`src/rtl/cc_collision_scan_controller.sv`:
```
// Walks every row of the obstacle RAM on a game tick and checks each one against player 1's position.
// Reports whether any row collided, the lowest row that hit, and how many rows hit.
module cc_collision_scan_controller #(
  parameter int DATAWIDTH     = 8,
  parameter int NUMROWS       = 8,
  parameter int ROWADDR_WIDTH = 3
) (
  input  logic                     CC_COLLISION_SCAN_CLOCK_50,
  input  logic                     CC_COLLISION_SCAN_RESET_InHigh,
  input  logic                     CC_COLLISION_SCAN_start,
  input  logic [DATAWIDTH-1:0]     CC_COLLISION_SCAN_posjug1,
  output logic [ROWADDR_WIDTH-1:0] CC_COLLISION_SCAN_rowaddr,
  input  logic [DATAWIDTH-1:0]     CC_COLLISION_SCAN_rowdata,
  output logic                     CC_COLLISION_SCAN_busy,
  output logic                     CC_COLLISION_SCAN_done,
  output logic                     CC_COLLISION_SCAN_collision,
  output logic [ROWADDR_WIDTH-1:0] CC_COLLISION_SCAN_hitrow,
  output logic [ROWADDR_WIDTH:0]   CC_COLLISION_SCAN_hitcount
);

  typedef enum logic [1:0] {IDLE, FETCH, CMP, DONE} stateT;

  localparam logic [ROWADDR_WIDTH-1:0] LASTROW = ROWADDR_WIDTH'(NUMROWS - 1);
  localparam logic [ROWADDR_WIDTH-1:0] ADDRONE = ROWADDR_WIDTH'(1);
  localparam logic [ROWADDR_WIDTH:0]   CNTONE  = (ROWADDR_WIDTH + 1)'(1);

  stateT                state;
  logic [DATAWIDTH-1:0] posReg;
  logic                 hit;

  // Only meaningful in CMP, when the RAM output belongs to the current rowaddr.
  assign hit = |(CC_COLLISION_SCAN_rowdata & posReg);

  always_ff @(posedge CC_COLLISION_SCAN_CLOCK_50 or posedge CC_COLLISION_SCAN_RESET_InHigh) begin
    if (CC_COLLISION_SCAN_RESET_InHigh) begin
      state                       <= IDLE;
      posReg                      <= '0;
      CC_COLLISION_SCAN_rowaddr   <= '0;
      CC_COLLISION_SCAN_busy      <= 1'b0;
      CC_COLLISION_SCAN_done      <= 1'b0;
      CC_COLLISION_SCAN_collision <= 1'b0;
      CC_COLLISION_SCAN_hitrow    <= '0;
      CC_COLLISION_SCAN_hitcount  <= '0;
    end else begin
      CC_COLLISION_SCAN_done <= 1'b0;
      case (state)
        IDLE: begin
          if (CC_COLLISION_SCAN_start) begin
            posReg                      <= CC_COLLISION_SCAN_posjug1;
            CC_COLLISION_SCAN_collision <= 1'b0;
            CC_COLLISION_SCAN_hitrow    <= '0;
            CC_COLLISION_SCAN_hitcount  <= '0;
            CC_COLLISION_SCAN_rowaddr   <= '0;
            CC_COLLISION_SCAN_busy      <= 1'b1;
            state                       <= FETCH;
          end
        end
        FETCH: state <= CMP;
        CMP: begin
          if (hit) begin
            CC_COLLISION_SCAN_hitcount <= CC_COLLISION_SCAN_hitcount + CNTONE;
            if (!CC_COLLISION_SCAN_collision) begin
              CC_COLLISION_SCAN_collision <= 1'b1;
              CC_COLLISION_SCAN_hitrow    <= CC_COLLISION_SCAN_rowaddr;
            end
          end
          // done and busy change on the same edge as the last compare so results are final when done rises.
          if (CC_COLLISION_SCAN_rowaddr == LASTROW) begin
            CC_COLLISION_SCAN_rowaddr <= '0;
            CC_COLLISION_SCAN_busy    <= 1'b0;
            CC_COLLISION_SCAN_done    <= 1'b1;
            state                     <= DONE;
          end else begin
            CC_COLLISION_SCAN_rowaddr <= CC_COLLISION_SCAN_rowaddr + ADDRONE;
            state                     <= FETCH;
          end
        end
        DONE:    state <= IDLE;
        default: state <= IDLE;
      endcase
    end
  end

endmodule

```
`config.mk`:
```
export PLATFORM = ihp-sg13g2
export DESIGN_NAME = cc_collision_scan_controller
export DESIGN_NICKNAME = d
export VERILOG_FILES = /design/src/rtl/cc_collision_scan_controller.sv
export SDC_FILE = /design/constraint.sdc
export NUM_CORES = 1
export LEC_CHECK = 0
export BUFFER_PORTS_ARGS = -buffer_cell sg13g2_buf_2
export CAP_MARGIN = 20
export CORE_MARGIN = 20
export CORE_UTILIZATION = 40
export CTS_CLUSTER_DIAMETER = 100
export DETAILED_ROUTE_END_ITERATION = 10
export SLEW_MARGIN = 30
export SYNTH_ARGS = -nofsm -noshare
export SYNTH_HDL_FRONTEND = slang
export SYNTH_SLANG_ARGS = --single-unit
```
`constraint.sdc`:
```
create_clock -name CC_COLLISION_SCAN_CLOCK_50 -period 1.1 [get_ports CC_COLLISION_SCAN_CLOCK_50]
set_input_delay 0.055 -clock CC_COLLISION_SCAN_CLOCK_50 [delete_from_list [all_inputs] [get_ports CC_COLLISION_SCAN_CLOCK_50]]
set_output_delay 0.055 -clock CC_COLLISION_SCAN_CLOCK_50 [all_outputs]
set_load 0.01 [all_outputs]
```
==> results.toml, run 1 <==
[layout]
drive_gt1_share_pct = 26.81
n_antenna_cell = 0
nNetsFinal = 158
fin_util_pct = 51.41
instances_no_fill = 138
final_common_cell = "buf_2"
area_delta_synth_final_pct = 19.10
layout_common_cells = "buf_2 (36), dfrbpq_1 (23), inv_1 (12)"

[floorplanning]
num_rows = 17
dieArea_um2 = 11830
die_x_um = 108.8
start_util_pct = 43.16
nWellTaps = 0
fp.coreArea_um2 = 4380
io_pins = 32
die_h_um = 108.8

[pwr]
leakagePower_nw = 142.5
total_power_mw = 2.657
p_per_area_nw_per_um2 = 1180
ir_worst_vdd_uv = 10210

[setup_path]
crit_path_max_incr_delay_ns = 0.23
end_kind = "flip-flop"
r2r_start = "state[1]$_DFFE_PP0P_"
setup.worst_path.start_class = "flip-flop"
crit_chain = "nor2b_2 -> buf_1 -> nand3b_1 -> o21ai_1 -> or2_1"
worst-r2r-cell-count = 5
cp_max_fo = 7
arrival_ns = 1.09
rr_endpoint = "CC_COLLISION_SCAN_hitrow[0]$_DFFE_PP0P_"
worstSetupPathType = "flip-flop to flip-flop"
crit_family = "simple AND/OR/NAND/NOR gates"
critPathRequiredTime_ns = 1.18
crit_buf_inv = 1
rrSetupSlack_ns = 0.1
critPathSlowestCell = "dfrbpq_1"

[cts]
tritoncts = "built"
hold_buffers = 0
postCtsSetupBuffers = 0
path_clk_slew_ns = 0.06
clkSinkCount = 23
cts_buffer_depth = 2
root_buffer = "buf_2"
cts.htree.levels = 2
cts_buffers = 5
cts_resized = 0
clock_latency_ns = 0.19

[timing]
fin_crit_sh_pct = 91.21
worst_pin_slew_ns = 0.2279
setup_viol = 0
drv_slew = 0
tns_ns = 0
relSlewSlack_pct = 90.91
drv_fanout = 0
max_freq_mhz = 996.7
fin_crit_ns = 1.003
grt_setup_unrepaired = "false"
hold_ws_ns = 0.04538
hold_viol = 0
skew_ns = 0.002787

[placement]
post-place-cells = 132
place_congestion = 0.5275
io_buffers = 31
dp.final_hpwl_um = 2757

[grt]
grt_first_pass_wirelength_um = 5443
grt.overflow.total = 0
gr-usage-all-layers_pct = 4.298
antenna_found_initial = 0
grt_pass1_vias = 887
grt_max_degree = 9

[synth]
synth.avg_cell_area_um2 = 19.49
syn_inst = 97
yosys_warnings = 1
syn_area_um2 = 1891
synth_ff_type = "dfrbpq_1"
synth.net_count = 116
synth.distinct_cells = 21
ys_seq_area_share_pct = 59.60
synth-seq-cells = 23

[job]
cap_violations = 0

[worst_hold_path]
hold_depth = 2
hold_path.class = "input pin to flip-flop"
hp-start = "CC_COLLISION_SCAN_posjug1[1]"
whs_endpoint = "posReg[1]$_DFFE_PP0P_"

[detailed_routing]
top_layer_used = "Metal4"
vias_per_cell = 5.862
route.metal3.wl_um = 1690
drc = 0
routedWlPerCell_um = 24.85
wl_metal4_um = 41
antenna_left = 0
wl_um = 3429
num_vias = 809
dr.first_iter.drc_count = 67
wl_metal2_um = 1697
first_pass_iters = 4

[run_status]
status = "complete, no violations"
==> state kept, by name, summed over array words and instances (netlist names) <==
name and flops:
CC_COLLISION_SCAN_busy 1, CC_COLLISION_SCAN_collision 1, CC_COLLISION_SCAN_done 1, CC_COLLISION_SCAN_hitcount 4, CC_COLLISION_SCAN_hitrow 3, CC_COLLISION_SCAN_rowaddr 3
posReg 8, state 2
==> cell usage after synthesis (3+ instances only) <==
| cell | instances | share of area, % |
|---|---|---|
| nor3_1 | 4 | 1.9 |
| a22oi_1 | 6 | 3.4 |
| dfrbpq_1 | 23 | 60 |
| o21ai_1 | 8 | 3.8 |
| inv_1 | 11 | 3.2 |
| a21oi_1 | 4 | 1.9 |
| nand2b_1 | 3 | 1.4 |
| a21o_1 | 3 | 2.0 |
| nand3_1 | 3 | 1.4 |
| and2_1 | 3 | 1.4 |
| mux2_1 | 11 | 11 |
| nor2_1 | 6 | 2.3 |
==> worst max path at each step <==
stage / start / to / cells after the start
floorplan: state[1]$_DFFE_PP0P_ / CC_COLLISION_SCAN_hitcount[3]$_DFFE_PP0P_ / 5
global placement: state[1]$_DFFE_PP0P_ / CC_COLLISION_SCAN_hitcount[3]$_DFFE_PP0P_ / 4
detailed placement: state[1]$_DFFE_PP0P_ / CC_COLLISION_SCAN_hitcount[1]$_DFFE_PP0P_ / 4
CTS: state[1]$_DFFE_PP0P_ / CC_COLLISION_SCAN_hitrow[0]$_DFFE_PP0P_ / 5
global route: posReg[5]$_DFFE_PP0P_ / CC_COLLISION_SCAN_hitrow[0]$_DFFE_PP0P_ / 4
finish: state[1]$_DFFE_PP0P_ / CC_COLLISION_SCAN_hitrow[0]$_DFFE_PP0P_ / 5
==> power by group <==
part	switching (mW)	internal (mW)
Clock	0.163	0.0936
Combinational	0.293	0.356
Sequential	0.168	1.58
==> per-stage QoR <==
step / setup slack, ns / area [um2]
after floorplan: 0.1543 / 1891
after global placement: 0.09705 / 2197
after detailed placement: 0.09303 / 2197
after CTS: 0.06494 / 2248
after global routing: 0.01301 / 2252
final: 0.09667 / 2252
==> routing by layer <==
layer	track usage (%)	up-vias
Metal5	0	-
Metal4	0	0
Metal3	7.616	9
Metal2	9.815	361
Metal1	-	439
==> kinds of logic (layout without fill, tap and decap cells) <==
kind of cell | Yosys count | after routing | synth area share, %
AO/OA/AOI/OAI | 22 | 22 | 11.99
buffers and inverters | 14 | 55 | 4.511
flip-flops | 23 | 23 | 59.60
multiplexers | 11 | 11 | 10.56
AND/OR/NAND/NOR | 27 | 27 | 13.34
==> layout make-up <==
| type | instances | area [um2] |
|---|---|---|
| Fill cell | 257 | 2128 |
| Sequential cell | 23 | 1127 |
| Multi-Input combinational cell | 60 | 682.2 |
| Timing Repair Buffer | 38 | 332.0 |
| Inverter | 11 | 59.88 |
| Clock buffer | 5 | 45.36 |
| Clock inverter | 1 | 5.443 |
Note: power is estimated with default switching activity, not from simulation.
==> run 2, diff against run 1 <==
Settings changed: CORE_MARGIN 20 to 35.
==> run 2 against run 1 <==
Combinational power up 2%. Sequential power about the same. Sequential cell count stayed put. Setup slack about the same. Via count increased by 1.9%. Largest cell class unchanged. Non-clock buffer count unchanged. Largest power group unchanged.
==> results.toml, run 2 (synthesis gave the netlist of run 1 again) <==
[worst_hold_path]
hold_path.class = "input pin to flip-flop"

[layout]
largest_register_ffs = 8
n_antenna_cell = 0
layout_common_cells = "buf_2 (38), dfrbpq_1 (23), inv_1 (12)"
reg_top3 = "posReg (8), CC_COLLISION_SCAN_hitcount (4)"
final_common_cell = "buf_2"
top_register = "posReg"
drive_gt1_share_pct = 27.54
area_delta_synth_final_pct = 19.10
nNetsFinal = 158

[timing]
skew_ns = 0.003974
tns_ns = 0
drv_fanout = 0
grt_setup_unrepaired = "false"
drv_slew = 0
setup_viol = 0
fin_crit_ns = 1.003
max_freq_mhz = 996.9
hold_ws_ns = 0.04149
worst_pin_slew_ns = 0.2217
fin_crit_sh_pct = 91.19
hold_viol = 0
relSlewSlack_pct = 91.16

[placement]
dp.final_hpwl_um = 3344
place_congestion = 0.5244
io_buffers = 31

[cts]
root_buffer = "buf_2"
path_clk_slew_ns = 0.06
cts.htree.levels = 2
postCtsSetupBuffers = 0
cts_resized = 0
cts_buffer_depth = 2
clkSinkCount = 23
cts_buffers = 5
clock_latency_ns = 0.20
hold_buffers = 0
tritoncts = "built"

[setup_path]
end_kind = "flip-flop"
cp_max_fo = 8
rrSetupSlack_ns = 0.1
critPathRequiredTime_ns = 1.19
setup.worst_path.start_class = "flip-flop"
worstSetupPathType = "flip-flop to flip-flop"
arrival_ns = 1.09

[detailed_routing]
vias_per_cell = 5.971
wl_um = 4019
dr.first_iter.drc_count = 18
wl_metal2_um = 1839
drc = 0
routedWlPerCell_um = 29.12
antenna_left = 0
first_pass_iters = 4
route.metal3.wl_um = 2082
num_vias = 824
wl_metal4_um = 97

[floorplanning]
dieArea_um2 = 19250
io_pins = 32
die_h_um = 138.8
start_util_pct = 42.86
nWellTaps = 0
die_x_um = 138.8
num_rows = 17
fp.coreArea_um2 = 4411

[grt]
gr-usage-all-layers_pct = 2.892
grt_max_degree = 9
grt_pass1_vias = 869
grt.overflow.total = 0
antenna_found_initial = 0
grt_first_pass_wirelength_um = 5918

[run_status]
status = "complete, no violations"

[pwr]
leakagePower_nw = 144.6
ir_worst_vdd_uv = 5848
p_per_area_nw_per_um2 = 1187

[job]
cap_violations = 0
==> run 2: cell type report <==
type | count | area (um2)
inverters | 11 | 59.88
clock inverters | 1 | 5.443
repair buffers | 38 | 335.7
clock buffers | 5 | 45.36
multi-input cells | 60 | 678.6
flip-flops and latches | 23 | 1127
fillers | 261 | 2159
==> run 2: through the flow <==
step | util (%) | setup WS, ns | instance area (um2) | power [mW] | instances
6_report | 51.05 | 0.09686 | 2252 | 2.673 | 138
5_1_grt | 51.05 | 0.01171 | 2252 | 2.829 | 138
4_1_cts | 51.01 | 0.05992 | 2250 | 2.709 | 138
3_5_place_dp | 49.86 | 0.07392 | 2199 | 2.460 | 132
3_3_place_gp | 49.86 | 0.1538 | 2199 | 2.435 | 132
2_1_floorplan | - | 0.1543 | 1891 | 2.167 | 97
==> run 2: final timing paths <==
path | endpoint | cells after the start | from
max | CC_COLLISION_SCAN_hitrow[0]$_DFFE_PP0P_ | 5 | state[1]$_DFFE_PP0P_
min | posReg[2]$_DFFE_PP0P_ | 2 | CC_COLLISION_SCAN_posjug1[2]
max reg2reg | CC_COLLISION_SCAN_hitrow[0]$_DFFE_PP0P_ | 5 | state[1]$_DFFE_PP0P_
min reg2reg | CC_COLLISION_SCAN_busy$_DFFE_PP0P_ | 1 | CC_COLLISION_SCAN_busy$_DFFE_PP0P_
max in group asynchronous | CC_COLLISION_SCAN_hitcount[2]$_DFFE_PP0P_ | 3 | CC_COLLISION_SCAN_RESET_InHigh
min in group asynchronous | posReg[1]$_DFFE_PP0P_ | 2 | CC_COLLISION_SCAN_RESET_InHigh
==> run 2: power breakdown <==
group | internal [mW] | switching [mW] | total, mW
Sequential | 1.58 | 0.175 | 1.76
Clock | 0.0934 | 0.161 | 0.255
Combinational | 0.357 | 0.303 | 0.660
Total | 2.03 | 0.639 | 2.67
==> run 2: layer usage <==
layer | global-route usage, % | vias up | share of wire (%)
Metal1 | - | 437 | -
Metal5 | 0 | - | 0
Metal3 | 5.465 | 24 | 52
Metal2 | 6.148 | 363 | 46
Metal4 | 0 | 0 | 2.4
==> run 2: critical path, cell delays in order (launching register included) <==
cell      delay [ns]
dfrbpq_1        0.23
nor2b_1         0.17
buf_2           0.16
nand3b_1        0.12
o21ai_1         0.12
or2_1           0.10
==> run 3, diff against run 2 <==
Settings changed: ABC_AREA set to 1.
==> run 3 against run 2 <==
Via count down 6.4%. Sequential cell count is the same. Final cell count up 3.6%. Clock-buffer cell count stayed put. Fmax increased by 6.3%. Routed wire length decreased by 4.5%. Non-clock buffer count is 3 lower. Power is 5.4% higher. First-iteration DRC count up 17%. Die area is 0.58% lower. Hold slack gained 0.017 ns. Critical endpoint is now CC_COLLISION_SCAN_rowaddr[1]$_DFFE_PP0P_. Largest cell class unchanged. Largest power group unchanged.
==> results.toml, run 3 <==
[pwr]
leakagePower_nw = 144.4
ir_worst_vdd_uv = 7547
p_per_area_nw_per_um2 = 1263
total_power_mw = 2.818

[timing]
fin_crit_ns = 0.9436
hold_viol = 0
relSlewSlack_pct = 91.04
tns_ns = 0
timing.final.ws_setup_ns = 0.1564
drv_fanout = 0
skew_ns = 0.01101
worst_pin_slew_ns = 0.2246
drv_slew = 0
max_freq_mhz = 1060
setup_viol = 0
fin_crit_sh_pct = 85.78
hold_ws_ns = 0.05878
grt_setup_unrepaired = "false"

[grt]
grt_pass1_vias = 804
grt.overflow.total = 0
antenna_found_initial = 0
grt_first_pass_wirelength_um = 5565
grt_max_degree = 9
gr-usage-all-layers_pct = 2.693

[synth]
synth.most_common_cell = "nand2_1"
synth.area.top_cells = "dfrbpq_1 (60%), nand2_1 (9.3%), mux2_2 (8.5%), nand3_1 (4.4%), o21ai_1 (3.4%)"
syn_inst = 102
ys_seq_area_share_pct = 60.29
synth_common_cells = "nand2_1 (24), dfrbpq_1 (23), inv_1 (9), nand3_1 (9)"
synth-seq-cells = 23
syn_area_um2 = 1869
synth_ff_type = "dfrbpq_1"
yosys_warnings = 1
synth_top_cell_area_share_pct = 60.29
yosysTopAreaCell = "dfrbpq_1"
synth.avg_cell_area_um2 = 18.32
synth.net_count = 121
synth.distinct_cells = 15

[setup_path]
critPathSlowestCell = "dfrbpq_1"
setup.worst_path.start_class = "flip-flop"
cp.depth = 6
critPathRequiredTime_ns = 1.16
worstSetupPathType = "flip-flop to flip-flop"
r2r_start = "state[1]$_DFFE_PP0P_"
crit_chain = "inv_1 -> nor2_1 -> inv_1 -> nor2b_1 -> o21ai_1 -> o21ai_1"
crit_start = "state[1]$_DFFE_PP0P_"
cp_max_fo = 5
crit_buf_inv = 2
worst-r2r-cell-count = 6
arrival_ns = 1.01
end_kind = "flip-flop"
crit_family = "simple AND/OR/NAND/NOR gates"
crit_path_max_incr_delay_ns = 0.21
rrSetupSlack_ns = 0.16
cp-endpoint = "CC_COLLISION_SCAN_rowaddr[1]$_DFFE_PP0P_"
rr_endpoint = "CC_COLLISION_SCAN_rowaddr[1]$_DFFE_PP0P_"

[floorplanning]
num_rows = 17
die_x_um = 138.4
start_util_pct = 42.67
nWellTaps = 0
fp.coreArea_um2 = 4380
die_h_um = 138.4
io_pins = 32
dieArea_um2 = 19140

[placement]
dp.final_hpwl_um = 3270
postPlaceCellArea_um2 = 2181
post-place-cells = 137
place_congestion = 0.5187
dp_slack_ns = 0.1480
io_buffers = 31

[layout]
drive_gt1_share_pct = 35.66
final_common_cell = "buf_2"
area_delta_synth_final_pct = 19.42
fin_util_pct = 50.95
instances_no_fill = 143
design_area_um2 = 2232
layout_common_cells = "buf_2 (37), nand2_1 (24), dfrbpq_1 (23)"
top_register = "posReg"
largest_register_ffs = 8
reg_top3 = "posReg (8), CC_COLLISION_SCAN_hitcount (4)"
nNetsFinal = 163
fillers = 263
n_antenna_cell = 0

[detailed_routing]
drc = 0
wl_metal2_um = 2221
first_pass_iters = 4
wl_metal4_um = 35
vias_per_cell = 5.392
dr.first_iter.drc_count = 21
antenna_left = 0
wl_um = 3838
route.metal3.wl_um = 1580
num_vias = 771
routedWlPerCell_um = 26.84

[cts]
hold_buffers = 0
cts.htree.levels = 2
clock_latency_ns = 0.19
cts_buffers = 5
path_clk_slew_ns = 0.07
root_buffer = "buf_2"
cts_buffer_depth = 2
postCtsSetupBuffers = 0
cts_resized = 0
tritoncts = "built"
clkSinkCount = 23

[job]
cap_violations = 0

[run_status]
status = "complete, no violations"

[worst_hold_path]
hold_path.class = "input pin to flip-flop"
[run 3: cell types whose count changed after synthesis, moves of 4 or more]
cell	delta
mux2_1	-11
nand3_1	+6
nand2_1	+24
a22oi_1	-6
mux2_2	+8
nor3_1	-4
[run 3: how the worst min path moves through the flow]
| stage | from | end | slack, ns | cells after the start |
|---|---|---|---|---|
| after floorplan | CC_COLLISION_SCAN_posjug1[0] | posReg[0]$_DFFE_PP0P_ | 0.19 | 1 |
| after global placement | CC_COLLISION_SCAN_posjug1[3] | posReg[3]$_DFFE_PP0P_ | 0.25 | 2 |
| after detailed placement | CC_COLLISION_SCAN_posjug1[1] | posReg[1]$_DFFE_PP0P_ | 0.26 | 2 |
| after CTS | CC_COLLISION_SCAN_posjug1[1] | posReg[1]$_DFFE_PP0P_ | 0.05 | 2 |
| after global routing | CC_COLLISION_SCAN_posjug1[1] | posReg[1]$_DFFE_PP0P_ | 0.04 | 2 |
| final | CC_COLLISION_SCAN_posjug1[1] | posReg[1]$_DFFE_PP0P_ | 0.06 | 2 |
[run 3: metal layers]
layer,track usage (%),vias to the layer above,share of wire (%)
Metal1,-,432,-
Metal2,6.722,326,58
Metal3,4.285,13,41
Metal4,0,0,0.91
Metal5,0,-,0
[run 3: power by group]
part | internal [mW] | switching, mW | total, mW
sequential | 1.61 | 0.147 | 1.75
clock | 0.0938 | 0.164 | 0.258
combinational | 0.392 | 0.416 | 0.807
total | 2.09 | 0.727 | 2.82
[run 3: cell type report]
type	count	area (um2)	share of cell area, %
sequential	23	1127	50.49
multi-input combinational	68	671.3	30.08
timing repair buffer	35	312.1	13.98
inverter	11	70.76	3.171
clock buffer	5	45.36	2.033
clock inverter	1	5.443	0.2439
[run 3: cells by family after synthesis]
kind of cell	synth area share, %
multiplexers	8.544
buffers and inverters	3.786
AO/OA/AOI/OAI	6.214
flip-flops	60.29
XOR/XNOR	0.7767
AND/OR/NAND/NOR	20.39
[run 3: worst reg2reg max path, delay by kind of cell, from the launching register on]
kind / cells / stage delay (ns)
buffers and inverters: 2 / 0.17
AOI/OAI and AO/OA: 2 / 0.14
DFF: 1 / 0.21
and+or+nand+nor: 2 / 0.29
